This run uses the IHP SG13G2 PDK with a modified .lib file. The gates' delay, capacitance and power values were changed, so the results differ from those of the original IHP SG13G2. The other PDK files (.lef, .gds, wire RC) are unchanged.

## config.mk

```make
export PLATFORM = ihp-sg13g2
export DESIGN_NAME = gol_sim_sequencer
export DESIGN_NICKNAME = d
export VERILOG_FILES = /design/src/rtl/gol_sim_sequencer.sv
export SDC_FILE = /design/constraint.sdc
export NUM_CORES = 1
export LEC_CHECK = 0
export BUFFER_PORTS_ARGS = -buffer_cell sg13g2_buf_2
export CAP_MARGIN = 20
export CORE_MARGIN = 20
export CORE_UTILIZATION = 43
export DETAILED_ROUTE_END_ITERATION = 10
export HOLD_SLACK_MARGIN = 0.15
export LIB_FILES = /design/modified/sg13g2_stdcell_typ_1p20V_25C.lib
export PLACE_DENSITY = 0.65
export SYNTH_ARGS = -nofsm -noshare
export SYNTH_HDL_FRONTEND = slang
export SYNTH_SLANG_ARGS = --single-unit
export TNS_END_PERCENT = 1
```

## constraint.sdc

```tcl
create_clock -name clk -period 2.8 [get_ports clk]
set_input_delay 0.28 -clock clk [delete_from_list [all_inputs] [get_ports clk]]
set_output_delay 0.28 -clock clk [all_outputs]
set_load 0.01 [all_outputs]
```

## src/rtl/gol_sim_sequencer.sv

```systemverilog
// Game of Life phase sequencer: frame-aligned init/clear/update/copy
// engine control with pause, single-step and engine timeout.
module gol_sim_sequencer #(
    parameter int INTERVAL = 2400000,
    parameter int TIMER_W  = 22,
    parameter int TIMEOUT  = 4096,
    parameter int GEN_W    = 16
) (
    input  logic             clk,
    input  logic             reset,
    input  logic             run,
    input  logic             step,
    input  logic             randomize,
    input  logic             clear,
    input  logic             frame_tick,
    output logic             init_start,
    output logic             clear_start,
    output logic             update_start,
    output logic             copy_start,
    input  logic             init_done,
    input  logic             clear_done,
    input  logic             update_done,
    input  logic             copy_done,
    output logic             busy,
    output logic [2:0]       phase,
    output logic [GEN_W-1:0] generation,
    output logic             timeout_err
);

    localparam int TO_W = $clog2(TIMEOUT);
    localparam logic [TO_W-1:0] TO_LAST = TO_W'(TIMEOUT - 1);
    localparam logic [TIMER_W-1:0] T_LAST = TIMER_W'(INTERVAL - 1);

    typedef enum logic [2:0] {
        S_IDLE   = 3'd0,
        S_WAIT   = 3'd1,
        S_INIT   = 3'd2,
        S_UPDATE = 3'd3,
        S_COPY   = 3'd4,
        S_CLEAR  = 3'd5
    } state_e;

    state_e             state_q, state_d;
    state_e             kind_q, kind_d;
    logic [TIMER_W-1:0] timer_q, timer_d;
    logic [TO_W-1:0]    cnt_q, cnt_d;
    logic [GEN_W-1:0]   gen_q, gen_d;
    logic               step_pend_q, step_pend_d;
    logic               clear_pend_q, clear_pend_d;
    logic               err_q, err_d;

    logic trig;
    logic done_sel;
    logic step_clr;
    logic clr_clr;
    logic start_cyc;

    // cnt_q is zero exactly in the first cycle of an engine phase
    assign start_cyc = (cnt_q == '0);

    always_comb begin
        state_d  = state_q;
        kind_d   = kind_q;
        timer_d  = timer_q;
        cnt_d    = cnt_q;
        gen_d    = gen_q;
        err_d    = err_q;
        trig     = 1'b0;
        done_sel = 1'b0;
        step_clr = 1'b0;
        clr_clr  = 1'b0;

        unique case (state_q)
            S_INIT:   done_sel = init_done;
            S_CLEAR:  done_sel = clear_done;
            S_UPDATE: done_sel = update_done;
            S_COPY:   done_sel = copy_done;
            default:  done_sel = 1'b0;
        endcase

        unique case (state_q)
            S_IDLE: begin
                trig = clear_pend_q | step_pend_q
                     | (run & (timer_q == T_LAST));
                if (trig) begin
                    state_d = S_WAIT;
                    timer_d = '0;
                    if (clear_pend_q) begin
                        kind_d = S_CLEAR;
                    end else begin
                        kind_d   = randomize ? S_INIT : S_UPDATE;
                        step_clr = 1'b1;
                    end
                end else if (run && timer_q != T_LAST) begin
                    timer_d = timer_q + TIMER_W'(1);
                end
            end
            S_WAIT: begin
                if (frame_tick) begin
                    state_d = kind_q;
                    cnt_d   = '0;
                    clr_clr = (kind_q == S_CLEAR);
                end
            end
            S_INIT, S_UPDATE, S_COPY, S_CLEAR: begin
                cnt_d = cnt_q + TO_W'(1);
                if (!start_cyc && done_sel) begin
                    cnt_d = '0;
                    unique case (state_q)
                        S_UPDATE: state_d = S_COPY;
                        S_COPY: begin
                            state_d = S_IDLE;
                            gen_d   = gen_q + GEN_W'(1);
                        end
                        S_INIT: begin
                            state_d = S_IDLE;
                            gen_d   = '0;
                            err_d   = 1'b0;
                        end
                        default: begin
                            state_d = S_IDLE;
                            gen_d   = '0;
                        end
                    endcase
                end else if (cnt_q == TO_LAST) begin
                    state_d = S_IDLE;
                    cnt_d   = '0;
                    err_d   = 1'b1;
                end
            end
            default: state_d = S_IDLE;
        endcase

        // a fresh request in the same cycle outranks consuming the old one
        step_pend_d  = (step_pend_q & ~step_clr) | step;
        clear_pend_d = (clear_pend_q & ~clr_clr) | clear;
    end

    always_ff @(posedge clk) begin
        if (reset) begin
            state_q      <= S_INIT;
            kind_q       <= S_UPDATE;
            timer_q      <= '0;
            cnt_q        <= '0;
            gen_q        <= '0;
            step_pend_q  <= 1'b0;
            clear_pend_q <= 1'b0;
            err_q        <= 1'b0;
        end else begin
            state_q      <= state_d;
            kind_q       <= kind_d;
            timer_q      <= timer_d;
            cnt_q        <= cnt_d;
            gen_q        <= gen_d;
            step_pend_q  <= step_pend_d;
            clear_pend_q <= clear_pend_d;
            err_q        <= err_d;
        end
    end

    assign init_start   = ~reset & start_cyc & (state_q == S_INIT);
    assign clear_start  = ~reset & start_cyc & (state_q == S_CLEAR);
    assign update_start = ~reset & start_cyc & (state_q == S_UPDATE);
    assign copy_start   = ~reset & start_cyc & (state_q == S_COPY);
    assign busy         = (state_q != S_IDLE);
    assign phase        = state_q;
    assign generation   = gen_q;
    assign timeout_err  = err_q;

endmodule
```

## ihp-sg13g2_excerpts/config.mk

```make
# Excerpt of ihp-sg13g2/config.mk
# A value set with ?= is a default, which the design's own settings replace.
export DONT_USE_CELLS += \
sg13g2_lgcp_1 \
sg13g2_sighold \
sg13g2_slgcp_1 \
sg13g2_dfrbp_2
export IO_PLACER_V ?= Metal2
export IO_PLACER_H ?= Metal3
export MIN_ROUTING_LAYER    ?= Metal2
export MAX_ROUTING_LAYER    ?= Metal5
```

## ihp-sg13g2_excerpts/tech.lef

```lef
# Excerpt of ihp-sg13g2/lef/sg13g2_tech.lef
LAYER Metal2
  TYPE ROUTING ;
  DIRECTION VERTICAL ;
  PITCH 0.48 ;
  WIDTH 0.20 ;
END Metal2
LAYER Metal3
  TYPE ROUTING ;
  DIRECTION HORIZONTAL ;
  PITCH 0.42 ;
  WIDTH 0.20 ;
END Metal3
LAYER Metal4
  TYPE ROUTING ;
  DIRECTION VERTICAL ;
  PITCH 0.48 ;
  WIDTH 0.20 ;
END Metal4
LAYER Metal5
  TYPE ROUTING ;
  DIRECTION HORIZONTAL ;
  PITCH 0.42 ;
  WIDTH 0.20 ;
END Metal5
# Excerpt of ihp-sg13g2/lef/sg13g2_stdcell.lef
SITE CoreSite
  CLASS CORE ;
  SIZE 0.48 BY 3.78 ;
END CoreSite
```

## ihp-sg13g2_excerpts/setRC.tcl

```tcl
# Excerpt of ihp-sg13g2/setRC.tcl
# Resistance in kohm and capacitance in pF, per um of wire. Final timing uses extracted values instead.
set_layer_rc -layer Metal2 -resistance 2.53519E-03 -capacitance 1.69121E-04
set_layer_rc -layer Metal3 -resistance 1.54329E-03 -capacitance 1.82832E-04
set_layer_rc -layer Metal4 -resistance 6.31424E-04 -capacitance 1.66454E-04
set_layer_rc -layer Metal5 -resistance 6.84051E-04 -capacitance 8.57431E-05
set_wire_rc -signal -resistance 2.07259E-03 -capacitance 1.73072E-04
set_wire_rc -clock -resistance 2.48603E-03 -capacitance 1.44812E-04
```

## ihp-sg13g2_excerpts/modified/cells.lib

```liberty
/* modified .lib (not the original values) */
/* Excerpt of the modified library that the flow read. It holds, for a selection of cell families,
   the type with the most instances after synthesis of the first run. It also covers part of the
   worst setup path after layout of the first run. Some of that path's arcs have their delay table,
   with only the index points near the path's slews and loads. The other tables are samples, cut to
   their first index points. Other cells, attributes and tables are omitted. */
/* /design/modified/sg13g2_stdcell_typ_1p20V_25C.lib (modified) */
library (sg13g2_stdcell_typ_1p20V_25C) {
  delay_model : table_lookup;
  capacitive_load_unit (1,pf);
  leakage_power_unit : "1pW";
  time_unit : "1ns";
  voltage_unit : "1V";
  nom_voltage : 1.2;
  power_lut_template (POWER_7x7ds1) {
    variable_1 : input_transition_time;
    variable_2 : total_output_net_capacitance;
  }
  lu_table_template (TIMING_DELAY_7x7ds1) {
    variable_1 : input_net_transition;
    variable_2 : total_output_net_capacitance;
  }
  power_lut_template (passive_POWER_7x1ds1) {
    variable_1 : input_transition_time;
  }
  cell (sg13g2_a21oi_1) {
    area : 9.072;
    cell_leakage_power : 92.7264;
    pin (Y) {
      direction : "output";
      function : "!((A1*A2)+B1)";
    }
    pin (A1) {
      direction : "input";
      capacitance : 0.00385782;
    }
    pin (A2) {
      direction : "input";
      capacitance : 0.00390335;
    }
    pin (B1) {
      direction : "input";
      capacitance : 0.00368421;
    }
  }
  cell (sg13g2_a21oi_2) {
    area : 14.5152;
    pin (Y) {
      direction : "output";
      function : "!((A1*A2)+B1)";
      timing () {
        related_pin : "A2";
        timing_sense : negative_unate;
        timing_type : combinational;
        cell_rise (TIMING_DELAY_7x7ds1) {
          index_1 ("0.0966, 0.174, 0.3294");
          index_2 ("0.001, 0.0468, 0.078");
          values ( \
            "0.0667663, 0.186028, 0.262916", \
            "0.0803548, 0.209687, 0.287362", \
            "0.0977865, 0.251481, 0.334041" \
          );
        }
      }
    }
    pin (A1) {
      direction : "input";
      capacitance : 0.00744069;
    }
    pin (A2) {
      direction : "input";
      capacitance : 0.00778276;
    }
    pin (B1) {
      direction : "input";
      capacitance : 0.00721934;
    }
  }
  cell (sg13g2_and2_1) {
    area : 9.072;
    cell_leakage_power : 155.499;
    pin (X) {
      direction : "output";
      function : "(A*B)";
      timing () {
        related_pin : "A";
        timing_sense : positive_unate;
        timing_type : combinational;
        cell_rise (TIMING_DELAY_7x7ds1) {
          index_1 ("0.0186, 0.0966");
          index_2 ("0.001, 0.0234, 0.039");
          values ( \
            "0.0702754, 0.143187, 0.189512", \
            "0.104396, 0.17834, 0.224584" \
          );
        }
      }
    }
    pin (A) {
      direction : "input";
      capacitance : 0.00264426;
    }
    pin (B) {
      direction : "input";
      capacitance : 0.00263756;
    }
  }
  cell (sg13g2_buf_1) {
    area : 7.2576;
    cell_leakage_power : 63.9839;
    pin (X) {
      direction : "output";
      function : "A";
      timing () {
        related_pin : "A";
        timing_sense : positive_unate;
        timing_type : combinational;
        cell_rise (TIMING_DELAY_7x7ds1) {
          index_1 ("0.0186, 0.0966, 0.174, 0.3294, 0.6408");
          index_2 ("0.0234, 0.039, 0.0648");
          values ( \
            "0.0668827, 0.0921568, 0.133875", \
            "0.0865522, 0.111867, 0.15352", \
            "0.0990518, 0.124319, 0.166042", \
            "0.117568, 0.142788, 0.184322", \
            "0.144425, 0.169428, 0.210909" \
          );
        }
      }
    }
    pin (A) {
      direction : "input";
      capacitance : 0.00208232;
    }
  }
  cell (sg13g2_dfrbpq_1) {
    area : 48.9888;
    cell_leakage_power : 270.573;
    pin (Q) {
      direction : "output";
      function : "IQ";
      timing () {
        related_pin : "CLK";
        timing_sense : non_unate;
        timing_type : rising_edge;
        cell_rise (TIMING_DELAY_7x7ds1) {
          index_1 ("0.0186, 0.0966");
          index_2 ("0.001, 0.0234, 0.039");
          values ( \
            "0.104729, 0.148443, 0.177464", \
            "0.129902, 0.174, 0.2031" \
          );
        }
      }
    }
    pin (CLK) {
      direction : "input";
      capacitance : 0.00254811;
      internal_power () {
        rise_power (passive_POWER_7x1ds1) {
          index_1 ("0.0186, 0.0966");
          values ( \
            "0.0106049, 0.0102341" \
          );
        }
      }
    }
    pin (D) {
      direction : "input";
      capacitance : 0.00130605;
    }
    pin (RESET_B) {
      direction : "input";
      capacitance : 0.00467973;
    }
    ff (IQ,IQN) {
      clear : "RESET_B'";
      clocked_on : "CLK";
      next_state : "D";
    }
  }
  cell (sg13g2_inv_1) {
    area : 5.4432;
    cell_leakage_power : 54.8128;
    pin (Y) {
      direction : "output";
      function : "!(A)";
      timing () {
        related_pin : "A";
        timing_sense : negative_unate;
        timing_type : combinational;
        cell_rise (TIMING_DELAY_7x7ds1) {
          index_1 ("0.0186, 0.0966, 0.174");
          index_2 ("0.001, 0.0234");
          values ( \
            "0.0183026, 0.0755582", \
            "0.0354517, 0.113367", \
            "0.0440188, 0.143317" \
          );
        }
      }
    }
    pin (A) {
      direction : "input";
      capacitance : 0.00335492;
    }
  }
  cell (sg13g2_mux2_1) {
    area : 18.144;
    cell_leakage_power : 177.364;
    pin (X) {
      direction : "output";
      function : "(!S*A0)+(S*A1)";
      timing () {
        related_pin : "A0";
        timing_sense : positive_unate;
        timing_type : combinational;
        cell_rise (TIMING_DELAY_7x7ds1) {
          index_1 ("0.0186, 0.0966, 0.174");
          index_2 ("0.001, 0.0234, 0.039");
          values ( \
            "0.0567666, 0.107509, 0.139404", \
            "0.0822841, 0.133266, 0.16523", \
            "0.0996486, 0.151272, 0.183339" \
          );
        }
      }
    }
    pin (A0) {
      direction : "input";
      capacitance : 0.0025303;
    }
    pin (A1) {
      direction : "input";
      capacitance : 0.002625;
    }
    pin (S) {
      direction : "input";
      capacitance : 0.00459578;
    }
  }
  cell (sg13g2_nand3_1) {
    area : 9.072;
    pin (Y) {
      direction : "output";
      function : "!(A*B*C)";
      timing () {
        related_pin : "A";
        timing_sense : negative_unate;
        timing_type : combinational;
        cell_fall (TIMING_DELAY_7x7ds1) {
          index_1 ("0.174, 0.3294");
          index_2 ("0.001, 0.0234");
          values ( \
            "0.0847769, 0.249806", \
            "0.107065, 0.308095" \
          );
        }
      }
    }
    pin (A) {
      direction : "input";
      capacitance : 0.00267819;
    }
    pin (B) {
      direction : "input";
      capacitance : 0.00279883;
    }
    pin (C) {
      direction : "input";
      capacitance : 0.00277063;
    }
  }
  cell (sg13g2_nand4_1) {
    area : 10.8864;
    cell_leakage_power : 67.7631;
    pin (Y) {
      direction : "output";
      function : "!(A*B*C*D)";
      timing () {
        related_pin : "D";
        timing_sense : negative_unate;
        timing_type : combinational;
        cell_fall (TIMING_DELAY_7x7ds1) {
          index_1 ("0.0186, 0.0966");
          index_2 ("0.001, 0.0234, 0.039");
          values ( \
            "0.0821267, 0.258281, 0.379605", \
            "0.107706, 0.287085, 0.408766" \
          );
        }
      }
    }
    pin (A) {
      direction : "input";
      capacitance : 0.00267006;
    }
    pin (B) {
      direction : "input";
      capacitance : 0.00279962;
    }
    pin (C) {
      direction : "input";
      capacitance : 0.00281704;
    }
    pin (D) {
      direction : "input";
      capacitance : 0.00278939;
    }
  }
  cell (sg13g2_nor3_1) {
    area : 9.072;
    cell_leakage_power : 50.3946;
    pin (Y) {
      direction : "output";
      function : "!(A+B+C)";
      internal_power () {
        related_pin : "C";
        rise_power (POWER_7x7ds1) {
          index_1 ("0.0186, 0.0966");
          index_2 ("0.001, 0.0234");
          values ( \
            "0.00390589, 0.00433554", \
            "0.00372839, 0.00405345" \
          );
        }
      }
    }
    pin (A) {
      direction : "input";
      capacitance : 0.00352285;
    }
    pin (B) {
      direction : "input";
      capacitance : 0.00353604;
    }
    pin (C) {
      direction : "input";
      capacitance : 0.00339155;
    }
  }
  cell (sg13g2_nor4_1) {
    area : 10.8864;
    pin (Y) {
      direction : "output";
      function : "!(A+B+C+D)";
      timing () {
        related_pin : "C";
        timing_sense : negative_unate;
        timing_type : combinational;
        cell_rise (TIMING_DELAY_7x7ds1) {
          index_1 ("0.174, 0.3294");
          index_2 ("0.001, 0.0234");
          values ( \
            "0.112223, 0.336043", \
            "0.132243, 0.376037" \
          );
        }
      }
    }
    pin (A) {
      direction : "input";
      capacitance : 0.0034945;
    }
    pin (B) {
      direction : "input";
      capacitance : 0.00351351;
    }
    pin (C) {
      direction : "input";
      capacitance : 0.00347763;
    }
    pin (D) {
      direction : "input";
      capacitance : 0.00331413;
    }
  }
  cell (sg13g2_o21ai_1) {
    area : 9.072;
    cell_leakage_power : 77.2504;
    pin (Y) {
      direction : "output";
      function : "!((A1+A2)*B1)";
      timing () {
        related_pin : "A1";
        timing_sense : negative_unate;
        timing_type : combinational;
        cell_rise (TIMING_DELAY_7x7ds1) {
          index_1 ("0.0186, 0.0966, 0.174");
          index_2 ("0.001, 0.0234, 0.039");
          values ( \
            "0.0401049, 0.134176, 0.19859", \
            "0.057209, 0.153619, 0.218203", \
            "0.0683304, 0.170259, 0.235079" \
          );
        }
      }
    }
    pin (A1) {
      direction : "input";
      capacitance : 0.00370871;
    }
    pin (A2) {
      direction : "input";
      capacitance : 0.00367466;
    }
    pin (B1) {
      direction : "input";
      capacitance : 0.00353059;
    }
  }
  cell (sg13g2_or3_1) {
    area : 12.7008;
    cell_leakage_power : 137.773;
    pin (X) {
      direction : "output";
      function : "(A+B+C)";
      timing () {
        related_pin : "A";
        timing_sense : positive_unate;
        timing_type : combinational;
        cell_rise (TIMING_DELAY_7x7ds1) {
          index_1 ("0.0186, 0.0966, 0.174");
          index_2 ("0.001, 0.0234");
          values ( \
            "0.0471262, 0.0965038", \
            "0.0769727, 0.126638", \
            "0.0972645, 0.147727" \
          );
        }
      }
    }
    pin (A) {
      direction : "input";
      capacitance : 0.00256829;
    }
    pin (B) {
      direction : "input";
      capacitance : 0.00250235;
    }
    pin (C) {
      direction : "input";
      capacitance : 0.00237905;
    }
  }
  cell (sg13g2_tiehi) {
    area : 7.2576;
    cell_leakage_power : 41.8076;
    pin (L_HI) {
      direction : "output";
      function : "1";
    }
  }
  cell (sg13g2_xnor2_1) {
    area : 14.5152;
    cell_leakage_power : 165.552;
    pin (Y) {
      direction : "output";
      function : "!(A^B)";
      timing () {
        related_pin : "A";
        timing_sense : non_unate;
        timing_type : combinational;
        cell_rise (TIMING_DELAY_7x7ds1) {
          index_1 ("0.0186, 0.0966");
          index_2 ("0.001, 0.0234");
          values ( \
            "0.0391652, 0.134219", \
            "0.0589952, 0.15738" \
          );
        }
      }
      internal_power () {
        related_pin : "B";
        rise_power (POWER_7x7ds1) {
          index_1 ("0.0186, 0.0966");
          index_2 ("0.001, 0.0234");
          values ( \
            "0.00875013, 0.00871376", \
            "0.00837922, 0.00855263" \
          );
        }
      }
    }
    pin (A) {
      direction : "input";
      capacitance : 0.00612775;
    }
    pin (B) {
      direction : "input";
      capacitance : 0.00554626;
    }
  }
}
```

Results with the modified .lib:
Cells and area after synthesis of the first run, for the excerpt's cell types:

Cells by type
* dfrbpq_1: count 59, area of all instances 2890.3 µm²
* nor3_1: count 35, area of all instances 317.5 µm²
* and2_1: count 26, area of all instances 235.9 µm²
* xnor2_1: count 25, area of all instances 362.9 µm²
* inv_1: count 23, area of all instances 125.2 µm²
* o21ai_1: count 21, area of all instances 190.5 µm²
* buf_1: count 19, area of all instances 137.9 µm²
* nand4_1: count 18, area of all instances 196.0 µm²
* nor4_1: count 17, area of all instances 185.1 µm²
* a21oi_1: count 16, area of all instances 145.2 µm²
* nand3_1: count 16, area of all instances 145.2 µm²
* or3_1: count 4, area of all instances 50.8 µm²
* mux2_1: count 3, area of all instances 54.4 µm²
* a21oi_2: count 1, area of all instances 14.5 µm²
* tiehi: count 1, area of all instances 7.3 µm²
* other types (17): count 111, area of all instances 1148.0 µm²
* all cells: count 395, area of all instances 6206.6 µm²

Worst setup path after layout of the first run, arc by arc:

Loads are pin plus wire capacitance. Wire resistance can move a delay away from a plain table lookup.

* path kind: register to register
* clock arrival at the launching flip-flop: 0.1709 ns

Arcs
* dfrbpq_1: arc CLK to Q, edges rise to rise, input wire delay 0.0000 ns, slew at the input 0.0147 ns, load capacitance 0.0146 pF, arc delay 0.1299 ns
* nand4_1: arc D to Y, edges rise to fall, input wire delay 0.0002 ns, slew at the input 0.0454 ns, load capacitance 0.0186 pF, arc delay 0.2305 ns
* nor4_1: arc C to Y, edges fall to rise, input wire delay 0.0003 ns, slew at the input 0.2292 ns, load capacitance 0.0108 pF, arc delay 0.2200 ns
* nand3_1: arc A to Y, edges rise to fall, input wire delay 0.0002 ns, slew at the input 0.1992 ns, load capacitance 0.0146 pF, arc delay 0.1923 ns
* a21oi_2: arc A2 to Y, edges fall to rise, input wire delay 0.0001 ns, slew at the input 0.1630 ns, load capacitance 0.0475 pF, arc delay 0.2077 ns
* buf_1: arc A to X, edges rise to rise, input wire delay 0.0006 ns, slew at the input 0.1878 ns, load capacitance 0.0385 pF, arc delay 0.1247 ns
* buf_1: arc A to X, edges rise to rise, input wire delay 0.0007 ns, slew at the input 0.0944 ns, load capacitance 0.0315 pF, arc delay 0.0990 ns
* nor3_1: arc B to Y, edges rise to fall, input wire delay 0.0004 ns, slew at the input 0.0779 ns, load capacitance 0.0033 pF, arc delay 0.0447 ns

* data arrival time: 1.4221 ns
* data required time: 2.8919 ns
* path slack: 1.4698 ns

Results with the modified .lib:
==> flow_metrics.tcl, run 1 <==
set metrics [dict create \
    path_max_fanout 8 \
    r2r_slack_ns 1.47 \
    ant_nets 0 \
    crit_path_end_kind "flop" \
    synthTopCellsByArea "dfrbpq_1 (47%), xnor2_1 (5.8%), nor3_1 (5.1%), and2_1 (3.8%), nand4_1 (3.2%)" \
    grt_pass1_vias 2981 \
    hold_path_end "step_pend_q" \
    post-route-util_pct 52.5 \
    drt-vias-per-instance 5.87 \
    syn_avg_cell_area_um2 15.7 \
    critical_path_class "reg -> reg" \
    cpPeakStageDelay_ns 0.23 \
    power.density_mw_per_mm2 313 \
    hp-start "step_pend_q" \
    period_share_pct 47.5 \
    dp_cells 487 \
    drv_fanout 1 \
    clockRootBuffer "buf_4" \
    cts_hold_buf 0 \
    grt_max_degree 17 \
    ys_ff_latch 59 \
    hold_viol_final 0 \
    vias 2986 \
    final_area_mm2 0.00735 \
    start_kind "flop" \
    arrival_ns 1.42 \
    placed_area_mm2 0.00691 \
    power_mw 2.30 \
    ir_worst_vdd_v 0.00413 \
    io_buffers 35 \
    cp_common_cell "buf_1" \
    yosysUniqueCellTypes 32 \
    max_freq_ghz 0.752 \
    rsz0062_at_grt "no" \
    start_util_pct 44.3 \
    die-height_um 160 \
    antenna_found_initial 0 \
    slew_viol_final 0 \
    gp_congestion 0.499 \
    yosys_warnings 1 \
    hold_path_class "reg -> reg" \
    slew_headroom_pct 83.2 \
    leakagePower_nw 313 \
    rr_worst_depth 7 \
    synth_top_flop_cell "dfrbpq_1" \
    fp.coreArea_mm2 0.0140 \
    cts_tree "done" \
    n_tap_cell 0 \
    h-tree-depth 4 \
    yosysSeqAreaShare_pct 46.6 \
    grt_pass1_wl_um 18400 \
    drt-total-wl_um 11100 \
    grt-ovfl-total 0 \
    die-area_mm2 0.0256 \
    dp_hpwl_um 8380 \
    diodes 0 \
    slowest_stage "nand4_1" \
    synth_largest_area_cell "dfrbpq_1" \
    nets 517 \
    cts_made_buffers 17 \
    finalNonFillerCells 509 \
    drc_errors 0 \
    rr_startpoint "timer_q[12]" \
    cts_buffer_depth 2 \
    postCtsSetupBuffers 0 \
    layout-drive-gt1-share_pct 11.6 \
    skew_ns 0.00789 \
    crit_chain "nand4_1 > nor4_1 > nand3_1 > a21oi_2 > buf_1 > buf_1 > nor3_1" \
    io-pin-count 36 \
    first_pass_iters 4 \
    ctsResizeCount 0 \
    clkSinkCount 59 \
    worst_pin_slew_ns 0.422 \
    wl_per_cell_um 21.8 \
    synthToLayoutAreaGrowth_pct 18.4 \
    clkTransAtPathRegs_ns 0.02 \
    drt_iter0_drc 205 \
    setup_viol 0 \
    crit_required_ns 2.89 \
    max_cap_viol_count 0 \
    post-synth-top-count-cell "dfrbpq_1" \
    die_w_um 160 \
    synth.cell_area_mm2 0.00621 \
    num_rows 31 \
    ys_top_cells_by_count "dfrbpq_1 (59), nor3_1 (35), and2_1 (26)" \
    finalSetupTns_ns 0 \
    synth_top_cell_area_share_pct 46.6 \
    reg2reg_to "timer_q[9]" \
    violations "fanout limit" \
    status "complete, but fails checks" \
    grt.total_usage_pct 6.21 \
    hold_depth 2 \
    clk_latency_ns 0.18 \
    fin_crit_ns 1.33 \
    syn_inst 395 \
]
[area by class of cell]
| type | instances | area (um^2) |
|---|---|---|
| clock buffer | 22 | 437 |
| fill | 825 | 6660 |
| inverter | 23 | 125 |
| multi-input combinational | 288 | 2980 |
| sequential | 59 | 2890 |
| tie | 59 | 428 |
| timing repair buffer | 58 | 484 |
[worst max-delay path by stage]
stage	start	end	cells after the start
3_5_place_dp	reset	generation[5]	7
5_1_grt	generation[4]	generation[15]	5
6_report	timer_q[12]	timer_q[9]	7
4_1_cts	timer_q[12]	timer_q[9]	7
3_3_place_gp	reset	generation[5]	7
2_1_floorplan	cnt_q[9]	clear_start	5
[state kept, by name (all words and copies together), names as in the netlist]
register and cells:
clear_pend_q 1, cnt_q 12, generation 16, kind_q 3, phase 3, step_pend_q 1, timeout_err 1, timer_q 22
[per-stage QoR]
stage          hold slack (ns)  setup slack [ns]
2_1_floorplan            0.204              1.77
3_3_place_gp             0.214              1.47
3_5_place_dp             0.219              1.46
4_1_cts                  0.209              1.46
5_1_grt                  0.219              1.33
6_report                 0.220              1.47
[placed cells by master, fill, tap and decap left out]
cell type / Yosys / layout
nand4_1: 18 / 18
nor3_1: 35 / 35
buf_1: 19 / 23
buf_4: 1 / 1
a21o_1: 3 / 3
or4_1: 2 / 2
buf_2: 3 / 40
or3_1: 4 / 4
nor2_1: 25 / 25
a21oi_1: 16 / 16
and4_1: 7 / 7
and2_1: 26 / 26
nand2_1: 18 / 18
a221oi_1: 3 / 3
mux2_1: 3 / 3
nor4_1: 17 / 17
inv_1: 23 / 23
nor3_2: 1 / 1
buf_8: 1 / 16
tiehi: 1 / 59
nand3b_1: 4 / 4
nor2b_1: 5 / 5
or2_1: 4 / 4
and3_1: 8 / 8
xnor2_1: 25 / 25
xor2_1: 9 / 9
dfrbpq_1: 59 / 59
nand2b_1: 4 / 4
o21ai_1: 21 / 21
nand3_1: 16 / 16
a21oi_2: 1 / 1
a22oi_1: 13 / 13
[report_power, final]
part           internal [mW]  total (mW)  switching [mW]
registers               1.15        1.17          0.0220
logic                  0.136       0.383           0.248
clock network          0.506       0.746           0.240
[metal layers]
| metal | vias to the layer above | track usage [%] | routed length (um) |
|---|---|---|---|
| Metal5 | - | 0 | 0 |
| Metal1 | 1608 | - | - |
| Metal2 | 1310 | 16.2 | 6040 |
| Metal4 | 0 | 0 | 300 |
| Metal3 | 68 | 9.44 | 4770 |
[worst max-delay path, delay by kind of cell, from the launching register on]
kind | cells | cell delay [ns]
AOI/OAI and AO/OA | 1 | 0.21
buffers and inverters | 2 | 0.22
and+or+nand+nor | 4 | 0.68
DFF | 1 | 0.13
[logic make-up after synthesis]
kind of cell | synth area share [%]
and+or+nand+nor | 30.0
DFF | 46.6
AOI/OAI and AO/OA | 9.23
buffers and inverters | 5.29
xor gates and xnor gates | 7.95
muxes | 0.877
other | 0.117
(Power assumes the default switching activity.)
==> inputs of run 2 (changes only) <==
--- a/config.mk
+++ b/config.mk
@@ -12,7 +12,7 @@
 export DETAILED_ROUTE_END_ITERATION = 10
 export HOLD_SLACK_MARGIN = 0.15
 export LIB_FILES = /design/modified/sg13g2_stdcell_typ_1p20V_25C.lib
-export PLACE_DENSITY = 0.65
+export PLACE_DENSITY = 0.68
 export SYNTH_ARGS = -nofsm -noshare
 export SYNTH_HDL_FRONTEND = slang
 export SYNTH_SLANG_ARGS = --single-unit
==> constraint.sdc (replaced) <==
create_clock -name clk -period 1.2 [get_ports clk]
set_input_delay 0.12 -clock clk [delete_from_list [all_inputs] [get_ports clk]]
set_output_delay 0.12 -clock clk [all_outputs]
set_load 0.01 [all_outputs]
Results with the modified .lib:
==> flow_metrics.tcl, run 2 (synthesis gave the netlist of run 1 again) <==
set metrics [dict create \
    cp_num_cells 6 \
    io-pin-count 36 \
    arrival_ns 1.22 \
    wirelength_metal2_um 6180 \
    hold_viol_final 0 \
    r2r_slack_ns 0.07 \
    layout-drive-gt1-share_pct 12.2 \
    ir_worst_vdd_v 0.0178 \
    cts_tree "done" \
    num_rows 31 \
    final_cell_mix "dfrbpq_1 (59), tiehi (59), buf_2 (43)" \
    critical_path_class "reg -> reg" \
    rr_worst_depth 6 \
    crit_path_end "timer_q[20]" \
    grt_pass1_vias 3055 \
    crit_path_end_kind "flop" \
    n_tap_cell 0 \
    grt_max_degree 17 \
    cts_buffer_depth 2 \
    synthToLayoutAreaGrowth_pct 21.0 \
    setup_viol 0 \
    die-area_mm2 0.0256 \
    metal3RoutedLength_um 4870 \
    grt_pass1_wl_um 18200 \
    h-tree-depth 4 \
    crit_required_ns 1.29 \
    crit_chain "and4_1 > and4_1 > nand3_1 > a21oi_2 > buf_1 > nor3_1" \
    dp_hpwl_um 8500 \
    drc_errors 0 \
    hold_path_class "in -> reg" \
    drt-total-wl_um 11200 \
    leakagePower_nw 312 \
    slew_viol_final 0 \
    grt-ovfl-total 0 \
    wl_per_cell_um 21.3 \
    antenna_found_initial 0 \
    path_max_fanout 8 \
    gp_congestion 0.509 \
    violations "fanout limit" \
    max_freq_ghz 0.884 \
    grt.total_usage_pct 6.09 \
    dr_wl_metal4_um 145 \
    critPathTopFamily "simple AND/OR/NAND/NOR gates" \
    clkSinkCount 59 \
    drv_fanout 1 \
    top_register "timer_q" \
    postCtsSetupBuffers 0 \
    rr_startpoint "timer_q[1]" \
    largest_reg_flops 22 \
    nets 533 \
    ant_nets 0 \
    first_pass_iters 4 \
    cpPeakStageDelay_ns 0.25 \
    diodes 0 \
    die_w_um 160 \
    slew_headroom_pct 90.7 \
    die-height_um 160 \
    critPathBufInv 1 \
    cp_common_cell "and4_1" \
    clk_latency_ns 0.17 \
    io_buffers 35 \
    power.density_mw_per_mm2 718 \
    rsz0062_at_grt "no" \
    clockRootBuffer "buf_4" \
    slowest_stage "and4_1" \
    cts_made_buffers 17 \
    skew_ns 0.00512 \
    cp-startpoint "timer_q[1]" \
    drt-vias-per-instance 5.70 \
    vias 2994 \
    reg2reg_to "timer_q[20]" \
    clkTransAtPathRegs_ns 0.02 \
    start_kind "flop" \
    start_util_pct 44.3 \
    status "complete, but fails checks" \
    max_cap_viol_count 0 \
    drt_iter0_drc 152 \
    worst_pin_slew_ns 0.234 \
    period_share_pct 94.3 \
    fin_crit_ns 1.13 \
    hold_slack_ns 0.201 \
    fp.coreArea_mm2 0.0140 \
    finalSetupTns_ns 0 \
]
run 2: cell count changes in the layout (fill, tap and decap cells not counted), sizes merged:
cell,previous run,this run
buf,80,92
dlygate4sd3,0,4
run 2: layer usage:
layer	share of wire, %	GRT usage (%)
Metal2	55	15.7
Metal5	0	0
Metal4	1.3	0
Metal3	43	9.46
run 2: how the worst min path moves through the flow:
stage,startpoint,endpoint,cells after the start
floorplan,clear,clear_pend_q,2
global placement,generation[6],generation[6],2
detailed placement,step_pend_q,step_pend_q,2
CTS,frame_tick,cnt_q[11],4
global route,frame_tick,cnt_q[11],4
finish,frame_tick,phase[2],5
run 2: repair_timing:
action | in CTS | in global routing
endpoints found under the hold margin | 5 | 0
resized for setup | 0 | 2
endpoints found under the setup margin | 0 | 5
hold buffers | 4 | 0
run 2: layout make-up:
cell class / instances / area [um^2]
Fill cell: 789 / 6500
Sequential cell: 59 / 2890
Tie cell: 59 / 428
Clock buffer: 22 / 437
Timing Repair Buffer: 74 / 642
Inverter: 23 / 125
Multi-Input combinational cell: 288 / 2980
run 2: power by group:
group	total [mW]	switching (mW)	internal (mW)
clock network	1.73	0.546	1.18
logic	0.927	0.578	0.349
registers	2.74	0.0665	2.67
run 2: worst register-to-register path: cells and delay by family (launching register included):
family                 cells  stage delay (ns)
buffers and inverters      1             0.12
AOI/OAI and AO/OA          1             0.14
DFF                        1             0.14
and+or+nand+nor            4             0.65
run 2: metrics by stage:
stage	instance area, um^2	util (%)	power [mW]	instances	setup slack (ns)
after floorplan	6630	-	3.40	453	0.237
after global placement	7000	50.0	3.64	499	0.132
after detailed placement	7000	50.0	3.65	499	0.0640
after CTS	7500	53.6	5.42	525	0.0307
after global routing	7510	53.6	5.62	525	0.000991
final	7510	53.6	5.39	525	0.0682
==> inputs of run 3 (changes only) <==
==> constraint.sdc (replaced) <==
create_clock -name clk -period 1.2 [get_ports clk]
set_input_delay 0.12 -clock clk [delete_from_list [all_inputs] [get_ports clk]]
set_output_delay 0.12 -clock clk [all_outputs]
set_load 0.005 [all_outputs]
Results with the modified .lib:
==> flow_metrics.tcl, run 3 (synthesis gave the netlist of run 1 again) <==
set metrics [dict create \
    nets 535 \
    fillCellCount 803 \
    ir_worst_vdd_v 0.0103 \
    clk_latency_ns 0.17 \
    worst_pin_slew_ns 0.242 \
    seqCellArea_mm2 0.00289 \
    n_tap_cell 0 \
    period_share_pct 91.6 \
    violations "fanout limit" \
    slew_viol_final 0 \
    status "complete, but fails checks" \
    fin_crit_ns 1.10 \
    final_cell_mix "dfrbpq_1 (59), tiehi (59), buf_2 (41)" \
    hold_path_class "in -> reg" \
    cts_tree "done" \
    arrival_ns 0.98 \
    io_buffers 35 \
    layout-drive-gt1-share_pct 11.6 \
    cts_buffer_depth 2 \
    clkSinkCount 59 \
    drt_iter0_drc 151 \
    top_register "timer_q" \
    diodes 0 \
    rsz0062_at_grt "no" \
    clockRootBuffer "buf_4" \
    ant_nets 0 \
    path_max_fanout 5 \
    grt_pass1_wl_um 18200 \
    max_freq_ghz 0.910 \
    hold_slack_ns 0.182 \
    die-height_um 160 \
    power_mw 5.36 \
    hold_viol_final 0 \
    largest_reg_flops 22 \
    power.density_mw_per_mm2 713 \
    h-tree-depth 4 \
    drv_fanout 1 \
    fp.coreArea_mm2 0.0140 \
    grt.total_usage_pct 6.10 \
    grt_pass1_vias 3035 \
    start_util_pct 44.3 \
    dp_cells 501 \
    wl_per_cell_um 20.8 \
    crit_required_ns 1.08 \
    num_rows 31 \
    antenna_found_initial 0 \
    slew_headroom_pct 90.4 \
    cts_made_buffers 17 \
    drt-vias-per-instance 5.84 \
    drc_errors 0 \
    setup_viol 0 \
    drt-total-wl_um 11000 \
    io-pin-count 36 \
    first_pass_iters 4 \
    finalSetupTns_ns 0 \
    postCtsSetupBuffers 0 \
    clkTransAtPathRegs_ns 0.02 \
    skew_ns 0.00322 \
    grt_max_degree 17 \
    critical_path_class "reg -> out" \
    die_w_um 160 \
    finalNonFillerCells 527 \
    dp_hpwl_um 8520 \
    crit_path_end_kind "output port" \
    start_kind "flop" \
    gp_congestion 0.516 \
    max_cap_viol_count 0 \
    vias 3080 \
    synthToLayoutAreaGrowth_pct 21.1 \
    grt-ovfl-total 0 \
    multi_input_comb_area_mm2 0.00298 \
    die-area_mm2 0.0256 \
    leakagePower_nw 308 \
]
==> run 3: changes by cell type in the layout (fill, tap and decap cells not counted), sizes merged <==
cell,previous run,this run
buf,92,94
==> run 3: critical path, cell delays in order (launching register included) <==
cell      delay, ns
dfrbpq_1       0.14
nor4_1         0.14
and3_1         0.24
nand2_2        0.12
nor3_1         0.12
buf_2          0.06
==> run 3: through the flow <==
step                instance area [um^2]  utilization [%]  setup WS [ns]
floorplan                           6630                -          0.238
global placement                    7010             50.1          0.133
detailed placement                  7010             50.1          0.110
CTS                                 7520             53.7         0.0450
global route                        7520             53.7         0.0180
finish                              7520             53.7          0.101
==> run 3: worst paths after layout <==
path                            depth (start not counted)      startpoint        endpoint  slack [ns]
worst max-delay path                                    5        cnt_q[9]      init_start        0.10
worst min-delay path                                    5      frame_tick        phase[2]        0.18
worst max register to register                          6      timer_q[1]     timer_q[16]        0.11
worst min register to register                          2  generation[14]  generation[14]        0.22
==> run 3: what timing repair did <==
action | in CTS | in global routing
hold endpoints to repair | 5 | 0
resized for setup | 0 | 1
endpoints found under the setup margin | 0 | 3
hold buffers | 4 | 0
==> run 3: area by class of cell <==
type	instances	share of cell area, %
clock buffer	22	5.82
tie	59	5.69
timing repair buffer	76	8.69
sequential	59	38.4
inverter	23	1.67
multi-input combinational	288	39.7
==> run 3: power breakdown <==
group	switching (mW)	internal, mW	total [mW]
clock network	0.531	1.18	1.71
registers	0.0680	2.67	2.74
logic	0.562	0.343	0.905
total	1.16	4.20	5.36
==> run 3: layer usage <==
layer | up-vias | part of all wire (%) | routed length (um) | global-route usage [%]
Metal1 | 1643 | - | - | -
Metal2 | 1365 | 52 | 5650 | 15.8
Metal3 | 72 | 45 | 4900 | 9.42
Metal4 | 0 | 3.6 | 398 | 0
Metal5 | - | 0 | 0 | 0
